## config.mk

```make
export PLATFORM = ihp-sg13g2
export DESIGN_NAME = game_round_ctrl
export DESIGN_NICKNAME = d
export VERILOG_FILES = /design/src/rtl/game_round_ctrl.sv
export SDC_FILE = /design/constraint.sdc
export NUM_CORES = 1
export LEC_CHECK = 0
export ABC_AREA = 1
export BUFFER_PORTS_ARGS = -buffer_cell sg13g2_buf_4
export CORE_AREA = 20 20 83 86
export DETAILED_ROUTE_END_ITERATION = 8
export DIE_AREA = 0 0 103 106
export MAX_ROUTING_LAYER = Metal4
export PLACE_DENSITY = 0.57
export SLEW_MARGIN = 20
export SYNTH_ARGS = -nofsm -noshare
export SYNTH_HDL_FRONTEND = slang
export SYNTH_SLANG_ARGS = --single-unit
```

## constraint.sdc

```tcl
create_clock -name clk -period 1.05 [get_ports clk]
set_input_delay 0.105 -clock clk [delete_from_list [all_inputs] [get_ports clk]]
set_output_delay 0.105 -clock clk [all_outputs]
set_load 0.02 [all_outputs]
```

## src/rtl/game_round_ctrl.sv

```systemverilog
// Round controller for the guessing-number game: sequences comparator submits, counts
// attempts and latches win/lose/hint. Optional per-attempt timeout under `TIMEOUT_EN`.
module game_round_ctrl #(
  parameter int unsigned MAX_TRIES   = 7,
  parameter int unsigned TIMEOUT_CYC = 1000
) (
  input  logic       clk,
  input  logic       rst,
  input  logic       start,
  input  logic       guess_btn,
  input  logic       eq,
  input  logic       gt,
  input  logic       sm,
  output logic       game_active,
  output logic       cmp_submit,
  output logic [3:0] tries_used,
  output logic [1:0] hint,
  output logic       win,
  output logic       lose,
  output logic       busy,
  output logic       cmp_err,
  output logic       timeout
);

  typedef enum logic [2:0] {IDLE, PLAY, STROBE, SETTLE, EVAL, WON, LOST} state_t;

  localparam logic [3:0] MAX_T = 4'(MAX_TRIES);

  if (MAX_TRIES < 1 || MAX_TRIES > 15 || TIMEOUT_CYC < 2) begin : g_param_err
    $error("game_round_ctrl: MAX_TRIES must be 1..15 and TIMEOUT_CYC >= 2");
  end

  state_t     state;
  logic       btn_q;
  logic       btn_rise;
  logic [3:0] tries_nxt;
  logic       res_eq;
  logic       res_one;

  assign btn_rise  = guess_btn & ~btn_q;
  assign tries_nxt = (tries_used < MAX_T) ? tries_used + 4'd1 : MAX_T;
  assign res_eq    = eq & ~gt & ~sm;
  assign res_one   = $onehot({eq, gt, sm});

`ifdef TIMEOUT_EN
  localparam int TW = (TIMEOUT_CYC > 2) ? $clog2(TIMEOUT_CYC) : 1;
  localparam logic [TW-1:0] T_LAST = TW'(TIMEOUT_CYC - 1);
  logic [TW-1:0] timer;
  logic          timeout_q;
  assign timeout = timeout_q;
`else
  assign timeout = 1'b0;
`endif

  always_ff @(posedge clk or posedge rst) begin
    if (rst) begin
      state       <= IDLE;
      btn_q       <= 1'b0;
      game_active <= 1'b0;
      cmp_submit  <= 1'b0;
      tries_used  <= 4'd0;
      hint        <= 2'b00;
      win         <= 1'b0;
      lose        <= 1'b0;
      busy        <= 1'b0;
      cmp_err     <= 1'b0;
`ifdef TIMEOUT_EN
      timer       <= '0;
      timeout_q   <= 1'b0;
`endif
    end else begin
      btn_q      <= guess_btn;
      cmp_submit <= 1'b0;
      cmp_err    <= 1'b0;
`ifdef TIMEOUT_EN
      timeout_q  <= 1'b0;
`endif
      if (start) begin
        state       <= PLAY;
        tries_used  <= 4'd0;
        hint        <= 2'b00;
        win         <= 1'b0;
        lose        <= 1'b0;
        busy        <= 1'b0;
        game_active <= 1'b1;
`ifdef TIMEOUT_EN
        timer       <= '0;
`endif
      end else begin
        case (state)
          PLAY: begin
            if (btn_rise) begin
              state      <= STROBE;
              cmp_submit <= 1'b1;
              busy       <= 1'b1;
`ifdef TIMEOUT_EN
              timer      <= '0;
`endif
            end
`ifdef TIMEOUT_EN
            else if (timer == T_LAST) begin
              // Expiry burns an attempt with no hint, like a wrong guess
              timeout_q  <= 1'b1;
              tries_used <= tries_nxt;
              hint       <= 2'b00;
              timer      <= '0;
              if (tries_nxt == MAX_T) begin
                lose        <= 1'b1;
                game_active <= 1'b0;
                state       <= LOST;
              end
            end else begin
              timer <= timer + TW'(1);
            end
`endif
          end
          STROBE: state <= SETTLE;
          // Comparator captures during SETTLE; its result is stable by EVAL
          SETTLE: state <= EVAL;
          EVAL: begin
            busy <= 1'b0;
`ifdef TIMEOUT_EN
            timer <= '0;
`endif
            if (res_eq) begin
              win         <= 1'b1;
              hint        <= 2'b00;
              game_active <= 1'b0;
              state       <= WON;
            end else if (res_one) begin
              tries_used <= tries_nxt;
              hint       <= gt ? 2'b01 : 2'b10;
              if (tries_nxt == MAX_T) begin
                lose        <= 1'b1;
                game_active <= 1'b0;
                state       <= LOST;
              end else begin
                state <= PLAY;
              end
            end else begin
              cmp_err <= 1'b1;
              state   <= PLAY;
            end
          end
          default: state <= state;
        endcase
      end
    end
  end

endmodule
```

==> flow_summary.yaml, run 1 <==
route:
  first_pass_iters: 4
  initialDrtViolationCount: 55
  via_per_inst: 5.46
  wl_metal3_um: 1100
  vias: 671
  drt-total-wl_um: 2490
  routed-wl-metal4_um: 47
  ant_nets: 0
  post-route-drc-count: 0
  wl_per_cell_um: 20.3
  wl_metal2_um: 1350
logic_synthesis:
  synth-compound-area-share_pct: 5.80
  yosysSeqAreaShare_pct: 53.4
  synth.area.mux_share_pct: 0
  syn_area_um2: 1380
  syn_inst: 92
  synth_comb_area_leader: "simple AND/OR/NAND/NOR gates"
  avgSynthCellArea_um2: 14.9
  ys_top_cells_by_area: "dfrbpq_1, nand2_1, nand3_1"
  synthXorXnorAreaFrac_pct: 2.11
  synth_top_area_share_pct: 53.4
  ys_ff_latch: 15
  synth_top_area_cell: "dfrbpq_1"
  yosysUniqueCellTypes: 21
  synth-simple-area-share_pct: 31.3
  ys_warn_count: 1
place:
  io_buffers: 17
  hpwlAfterDp_um: 1950
  gp_congestion: 0.600
  dp_cells: 112
  dp_slack_ns: 0.0576
  placed_area_um2: 1660
floorplanning:
  n_tap_cell: 0
  ioPinCount: 20
  die_h_um: 106
  core_area_um2: 3770
  start_util_pct: 36.4
  dieArea_um2: 10900
  fp.dieW_um: 103
  rows: 16
clocking:
  cts_max_level: 2
  clk_pin_slew_worst_paths_ns: 0.06
  cts_tree: "done"
  cts-root-buf: "buf_2"
  clock-sinks: 15
  cts_buffer_depth: 2
  clock_latency_ns: 0.19
  numCtsBuffers: 5
power_and_ir_drop:
  switching_share_pct: 22.8
  combPwrFrac_pct: 20.0
  power_density_nw_per_um2: 817
  seq_power_share_pct: 64.0
  clkPwrFrac_pct: 16.0
  intPower_mw: 1.11
  finalPower_mw: 1.44
  p_switching_mw: 0.328
  peakVddDrop_uv: 15500
  total_leakage_power_nw: 133
finish:
  fin_util_pct: 46.7
  final_nets: 131
  syn_to_final_growth_pct: 28.1
  final_area_um2: 1760
  final_cells: 123
  layout_commonest_cell: "nand2_1"
  mostFrequentLayoutCells: "nand2_1, buf_4, nand3_1"
  diodes: 0
  drive_above_1_share_pct: 26.8
  top_regs: "state: 3 flops, tries_used: 3 flops, hint: 2 flops"
sta:
  setup_slack_ns: 0.0713
  worstMarginPinSlew_ns: 0.247
  setup_viol: 0
  post-route-min-period_ns: 0.979
  fin_setup_tns_ns: 0
  hold_viol: 0
  hold_slack_ns: 0.0702
  max_freq_ghz: 1.02
  finClkSkew_ns: 0.0113
  drv_slew: 0
  drv_fanout: 0
  max-slew-margin-rel_pct: 90.1
  post-route-period-util_pct: 93.2
critical_path:
  critPathTopFamily: "simple AND/OR/NAND/NOR gates"
  cp-end-kind: "flip-flop"
  cp_data_required_time_ns: 1.11
  max_stage_delay_ns: 0.21
  worstPathArrival_ns: 1.03
  worst-setup-path-type: "flip-flop to flip-flop"
  critPathLaunchType: "flip-flop"
  r2r_slack_ns: 0.07
  path_buf_inv: 2
  crit_chain: "inv_2 -> nand3_1 -> nand2_2 -> nor2b_2 -> buf_1 -> nor2_1 -> o21ai_1"
  crit_slowest_cell: "dfrbpq_2"
  cp_max_fo: 5
grt:
  grt_antenna_before_repair: 0
  gr-total-overflow: 0
  grt_pass1_wl_um: 4130
  grt_pass1_vias: 711
  grt_start_max_net_pins: 9
  grt.total_usage_pct: 5.09
min_path:
  hold_class: "primary input to flip-flop"
status:
  status: "finished, final reports clean"
run:
  drv_cap: 0
==> worst register-to-register path: stages (launching register included) <==
cell and delay (ns):
dfrbpq_2 0.21, inv_2 0.04, nand3_1 0.13, nand2_2 0.07, nor2b_2 0.12, buf_1 0.10
nor2_1 0.07, o21ai_1 0.10
==> final timing paths <==
check | startpoint | end | depth (start not counted)
worst max-delay path | state[1] | hint[0] | 7
worst min-delay path | start | lose | 2
worst max register to register | state[1] | hint[0] | 7
worst min register to register | win | win | 2
max in group asynchronous | rst | win | 3
min in group asynchronous | rst | tries_used[2] | 2
==> power by group through the flow <==
stage	combinational (mW)	sequential [mW]	clock, mW
finish	0.288	0.922	0.230
global placement	0.281	0.922	0
detailed placement	0.279	0.927	0
CTS	0.283	0.914	0.235
global route	0.321	0.932	0.259
floorplan	0.150	0.939	0
==> synth_stat cells (all sizes together) <==
| cell | count |
|---|---|
| a21o | 2 |
| a21oi | 3 |
| buf | 2 |
| dfrbpq | 15 |
| inv | 13 |
| nand2 | 27 |
| nand2b | 1 |
| nand3 | 13 |
| nand3b | 1 |
| nand4 | 2 |
| nor2 | 3 |
| nor2b | 2 |
| nor3 | 2 |
| o21ai | 3 |
| tielo | 1 |
| xnor2 | 2 |
==> cell type report <==
class,instances,area [um^2]
clock buffer,5,45.4
multi-input combinational,61,539
inverter,13,79.8
timing repair buffer,26,337
clock inverter,1,5.44
sequential,15,740
tie,2,14.5
fill,246,2010
==> per-layer routing <==
layer | GRT usage, % | up-vias | share of wire (%)
Metal1 | - | 367 | -
Metal2 | 9.70 | 298 | 54
Metal3 | 5.43 | 6 | 44
Metal4 | 0 | 0 | 1.9
Metal5 | - | - | 0
==> kinds of logic after synthesis <==
family / Yosys count
other: 1
XOR/XNOR: 2
AND/OR/NAND/NOR: 51
AO/OA/AOI/OAI: 8
buffers and inverters: 15
flip-flops: 15
==> repair_timing <==
action,CTS,global route
hold buffers,0,1
endpoints found under the setup margin,0,3
setup buffers,0,4
gates resized for setup,0,3
hold endpoints to repair,0,1
Note: power is estimated with default switching activity, not from simulation.
==> run 2: changes to the inputs <==
Settings changed: HOLD_SLACK_MARGIN set to 0.12.
==> flow_summary.yaml, run 2 (synthesis gave the netlist of run 1 again) <==
route:
  ant_nets: 0
  drt-total-wl_um: 2540
  via_per_inst: 5.46
  vias: 682
  wl_per_cell_um: 20.3
  post-route-drc-count: 0
  initialDrtViolationCount: 43
  first_pass_iters: 4
power_and_ir_drop:
  p_switching_mw: 0.330
  clkPwrFrac_pct: 16.0
  peakVddDrop_uv: 15500
  total_leakage_power_nw: 132
  switching_share_pct: 22.8
  intPower_mw: 1.12
  seq_power_share_pct: 63.7
  combPwrFrac_pct: 20.3
  power_density_nw_per_um2: 806
critical_path:
  r2r_slack_ns: 0.07
  reg2reg_depth: 7
  critPathLaunchType: "flip-flop"
  r2r_start: "state[1]"
  crit_chain: "inv_2 -> nand3_1 -> nand2_2 -> nor2b_2 -> buf_1 -> nor2_1 -> o21ai_1"
  cp_max_fo: 5
  worst-setup-path-type: "flip-flop to flip-flop"
  crit_slowest_cell: "dfrbpq_2"
  max_stage_delay_ns: 0.21
  worstPathArrival_ns: 1.04
  cp-end-kind: "flip-flop"
  cp-startpoint: "state[1]"
  cp_data_required_time_ns: 1.11
  r2r-end: "hint[0]"
grt:
  grt_antenna_before_repair: 0
  grt_pass1_wl_um: 4190
  grt.total_usage_pct: 5.16
  grt_pass1_vias: 712
  top_usage_layer: "Metal2"
  gr-total-overflow: 0
  grt_start_max_net_pins: 9
  gr-usage-metal2_pct: 9.89
  grt_use_metal4_pct: 0
  grt_use_metal3_pct: 5.46
floorplanning:
  core_area_um2: 3770
  rows: 16
  ioPinCount: 20
  start_util_pct: 36.4
  n_tap_cell: 0
  dieArea_um2: 10900
  fp.dieW_um: 103
  die_h_um: 106
clocking:
  cts_buffer_depth: 2
  clock_latency_ns: 0.19
  cts_max_level: 2
  cts_tree: "done"
  numCtsBuffers: 5
  clock-sinks: 15
  clk_pin_slew_worst_paths_ns: 0.06
  cts-root-buf: "buf_2"
min_path:
  hold_class: "primary input to flip-flop"
  min_to: "tries_used[0]"
  holdPathStages: 4
  hold_start: "start"
sta:
  worstMarginPinSlew_ns: 0.247
  drv_slew: 0
  max-slew-margin-rel_pct: 90.1
  post-route-period-util_pct: 93.2
  hold_viol: 0
  max_freq_ghz: 1.02
  hold_slack_ns: 0.136
  fin_setup_tns_ns: 0
  finClkSkew_ns: 0.0113
  post-route-min-period_ns: 0.979
  setup_slack_ns: 0.0713
  drv_fanout: 0
  setup_viol: 0
status:
  status: "finished, final reports clean"
finish:
  fill_cells: 242
  mostFrequentLayoutCells: "nand2_1, buf_4, nand3_1"
  drive_above_1_share_pct: 26.4
  top_regs: "state: 3 flops, tries_used: 3 flops, hint: 2 flops"
  layout_commonest_cell: "nand2_1"
  multi_input_area_um2: 539
  seqCellArea_um2: 740
  final_cells: 125
  diodes: 0
  syn_to_final_growth_pct: 30.5
  final_nets: 133
run:
  drv_cap: 0
place:
  dp_cells: 112
  dp_slack_ns: 0.0576
  gp_congestion: 0.600
  hpwlAfterDp_um: 1950
  io_buffers: 17
[run 2: changes by cell type in the layout (fill, tap and decap cells not counted), sizes merged]
| cell | change |
|---|---|
| dlygate4sd3 | +2 |
[run 2: power by group through the flow]
stage          clock (mW)  sequential (mW)  combinational (mW)
2_1_floorplan           0            0.939               0.150
3_3_place_gp            0            0.922               0.281
3_5_place_dp            0            0.927               0.279
4_1_cts             0.235            0.914               0.290
5_1_grt             0.259            0.932               0.326
6_report            0.231            0.922               0.294
[run 2: worst max path at each step]
stage	to	slack, ns	cells after the start
after CTS	hint[1]	0.04	8
after global routing	tries_used[0]	-0.01	8
after detailed placement	tries_used[1]	0.06	8
final	hint[0]	0.07	7
after floorplan	tries_used[0]	0.16	8
after global placement	state[1]	0.09	7
[run 2: timing repair]
action                                  4_1_cts  5_1_grt
hold buffers                                  3        0
endpoints found under the hold margin         5        0
endpoints found under the setup margin        0        3
gates resized for setup                       0        3
setup buffers                                 0        4
[run 2: per-stage QoR]
stage	cell area (um^2)	utilization [%]	power, mW
finish	1790	47.5	1.45
global route	1790	47.5	1.52
CTS	1760	46.6	1.44
detailed placement	1660	44.0	1.21
global placement	1660	44.0	1.20
floorplan	1380	-	1.09
[run 2: layout make-up]
cell class / instances / share of cell area, %
clock buffers: 5 / 2.53
clock inverters: 1 / 0.303
inverters: 13 / 4.45
multi-input cells: 61 / 30.0
flip-flops and latches: 15 / 41.3
tie cells: 2 / 0.809
repair buffers: 28 / 20.6
[run 2: metal layers]
| layer | vias to the layer above | wire length [um] |
|---|---|---|
| Metal1 | 371 | - |
| Metal2 | 304 | 1400 |
| Metal3 | 7 | 1120 |
| Metal4 | 0 | 23 |
| Metal5 | - | 0 |
[run 2: critical path: cells and delay by family (launching register included)]
family                 cells  cell delay (ns)
buffers and inverters      2             0.14
flip-flops                 1             0.21
AO/OA/AOI/OAI              1             0.10
AND/OR/NAND/NOR            4             0.39
==> run 3: changes to the inputs <==
Settings changed: ABC_AREA 1 to unset, CTS_BUF_LIST set to sg13g2_buf_2 sg13g2_buf_4 sg13g2_buf_8, PLACE_DENSITY 0.57 to 0.56.
==> flow_summary.yaml, run 3 <==
place:
  gp_congestion: 0.623
  dp_slack_ns: 0.136
  hpwlAfterDp_um: 1850
  io_buffers: 17
  dp_cells: 96
route:
  first_pass_iters: 2
  drt-total-wl_um: 2420
  initialDrtViolationCount: 31
  wl_per_cell_um: 22.4
  vias: 631
  post-route-drc-count: 0
  ant_nets: 0
  via_per_inst: 5.84
logic_synthesis:
  synth_comb_area_leader: "simple AND/OR/NAND/NOR gates"
  ys_warn_count: 1
  synth-compound-area-share_pct: 13.3
  avgSynthCellArea_um2: 17.1
  synth.area.mux_share_pct: 1.36
  syn_inst: 78
  ys_ff_latch: 15
  synth_top_area_cell: "dfrbpq_1"
  yosysSeqAreaShare_pct: 55.0
  synth_top_area_share_pct: 55.0
  yosysUniqueCellTypes: 24
  synth-simple-area-share_pct: 23.2
  ys_top_cells_by_area: "dfrbpq_1, a21oi_1, nor4_1"
  syn_area_um2: 1340
  synthXorXnorAreaFrac_pct: 2.17
  ys.flop_type: "dfrbpq_1"
  synth_top_cells_by_count: "dfrbpq_1, a21oi_1, nor2_1"
  synth.most_common_cell: "dfrbpq_1"
power_and_ir_drop:
  combPwrFrac_pct: 9.2
  p_switching_mw: 0.191
  peakVddDrop_uv: 3480
  total_leakage_power_nw: 135
  switching_share_pct: 17.0
  finalPower_mw: 1.12
  power_density_nw_per_um2: 645
  intPower_mw: 0.928
  clkPwrFrac_pct: 19.8
  seq_power_share_pct: 71.0
finish:
  final_cells: 108
  fill_cells: 245
  fin_util_pct: 46.0
  mostFrequentLayoutCells: "buf_4, dfrbpq_1, a21oi_1"
  top_regs: "state: 3 flops, tries_used: 3 flops, hint: 2 flops"
  diodes: 0
  final_nets: 116
  drive_above_1_share_pct: 26.9
  layout_commonest_cell: "buf_4"
  syn_to_final_growth_pct: 29.9
critical_path:
  reg2reg_depth: 4
  r2r_slack_ns: 0.11
  r2r_start: "state[1]"
  cp-end-kind: "flip-flop"
  critPathLaunchType: "flip-flop"
  cp_max_fo: 8
  worst-setup-path-type: "flip-flop to flip-flop"
  r2r-end: "tries_used[1]"
  cp_data_required_time_ns: 1.11
  worstPathArrival_ns: 1.00
clocking:
  clock-sinks: 15
  cts_max_level: 2
  cts_buffer_depth: 2
  cts_tree: "done"
  numCtsBuffers: 5
  clk_pin_slew_worst_paths_ns: 0.05
  clock_latency_ns: 0.18
  cts-root-buf: "buf_2"
min_path:
  min_to: "hint[1]"
  hold_class: "primary input to flip-flop"
  hold_start: "sm"
  holdPathStages: 3
status:
  status: "finished, final reports clean"
sta:
  max_freq_ghz: 1.06
  hold_viol: 0
  setup_slack_ns: 0.109
  rsz0062_at_grt: "no"
  setup_viol: 0
  drv_fanout: 0
  post-route-period-util_pct: 89.6
  fin_setup_tns_ns: 0
  drv_slew: 0
  max-slew-margin-rel_pct: 89.2
  post-route-min-period_ns: 0.941
  finClkSkew_ns: 0.00648
  worstMarginPinSlew_ns: 0.270
grt:
  grt_pass1_vias: 705
  gr-total-overflow: 0
  grt.total_usage_pct: 4.74
  grt_pass1_wl_um: 3940
  grt_antenna_before_repair: 0
  grt_start_max_net_pins: 9
floorplanning:
  die_h_um: 106
  n_tap_cell: 0
  dieArea_um2: 10900
  rows: 16
  fp.dieW_um: 103
  core_area_um2: 3770
  ioPinCount: 20
  start_util_pct: 35.4
run:
  drv_cap: 0
[run 3: cell types whose count changed after synthesis, sizes merged, moves of 2 or more]
cell and change:
a21oi +6, a221oi +2, and2 +2, buf +2, inv -8, nand2 -24
nand3 -12, nor2 +6, nor4 +6, o21ai +3
[run 3: through the flow]
step	instance area [um^2]	hold slack (ns)
finish	1730	0.140
global route	1730	0.136
CTS	1710	0.136
floorplan	1340	0.137
global placement	1610	0.200
detailed placement	1610	0.202
[run 3: logic make-up after synthesis]
family,Yosys count
compound gates,18
xor+xnor,2
buf+inv,9
flops,15
mux,1
other cells,1
simple gates,32
[run 3: how the worst max path moves through the flow]
| stage | startpoint | end | slack, ns |
|---|---|---|---|
| 6_report | state[1] | tries_used[1] | 0.11 |
| 5_1_grt | state[1] | tries_used[1] | 0.02 |
| 4_1_cts | gt | state[2] | 0.02 |
| 3_3_place_gp | state[1] | tries_used[1] | 0.16 |
| 2_1_floorplan | state[1] | tries_used[1] | 0.23 |
| 3_5_place_dp | state[1] | tries_used[1] | 0.14 |
[run 3: per-layer routing]
layer | wire length (um) | track usage (%) | part of all wire (%) | up-vias
Metal5 | 0 | - | 0 | -
Metal4 | 5 | 0 | 0.21 | 0
Metal3 | 1180 | 5.99 | 49 | 4
Metal2 | 1230 | 7.72 | 51 | 281
Metal1 | - | - | - | 346
[run 3: critical path: stages (launching register included)]
cell and delay [ns]:
dfrbpq_1 0.22, nand2b_2 0.16, nor2_2 0.16, nand3_1 0.13
mux2_1 0.15
[run 3: power by group through the flow]
stage          logic [mW]  clock network, mW  registers, mW
6_report            0.103              0.222          0.794
5_1_grt             0.114              0.250          0.796
4_1_cts             0.102              0.224          0.794
3_5_place_dp       0.0942                  0          0.805
3_3_place_gp       0.0947                  0          0.804
2_1_floorplan      0.0533                  0          0.803
[run 3: what timing repair did]
action / in CTS / in global routing
endpoints found under the hold margin: 7 / 0
hold buffers: 3 / 0
setup endpoints to repair: 0 / 2
setup buffers: 0 / 3
resized for setup: 0 / 2
[run 3: layout make-up]
| class | instances | area (um^2) | area share [%] |
|---|---|---|---|
| Clock buffer | 5 | 45.4 | 2.62 |
| Clock inverter | 1 | 5.44 | 0.314 |
| Inverter | 5 | 27.2 | 1.57 |
| Multi-Input combinational cell | 53 | 535 | 30.9 |
| Tie cell | 2 | 14.5 | 0.837 |
| Timing Repair Buffer | 27 | 372 | 21.4 |
| Sequential cell | 15 | 735 | 42.4 |
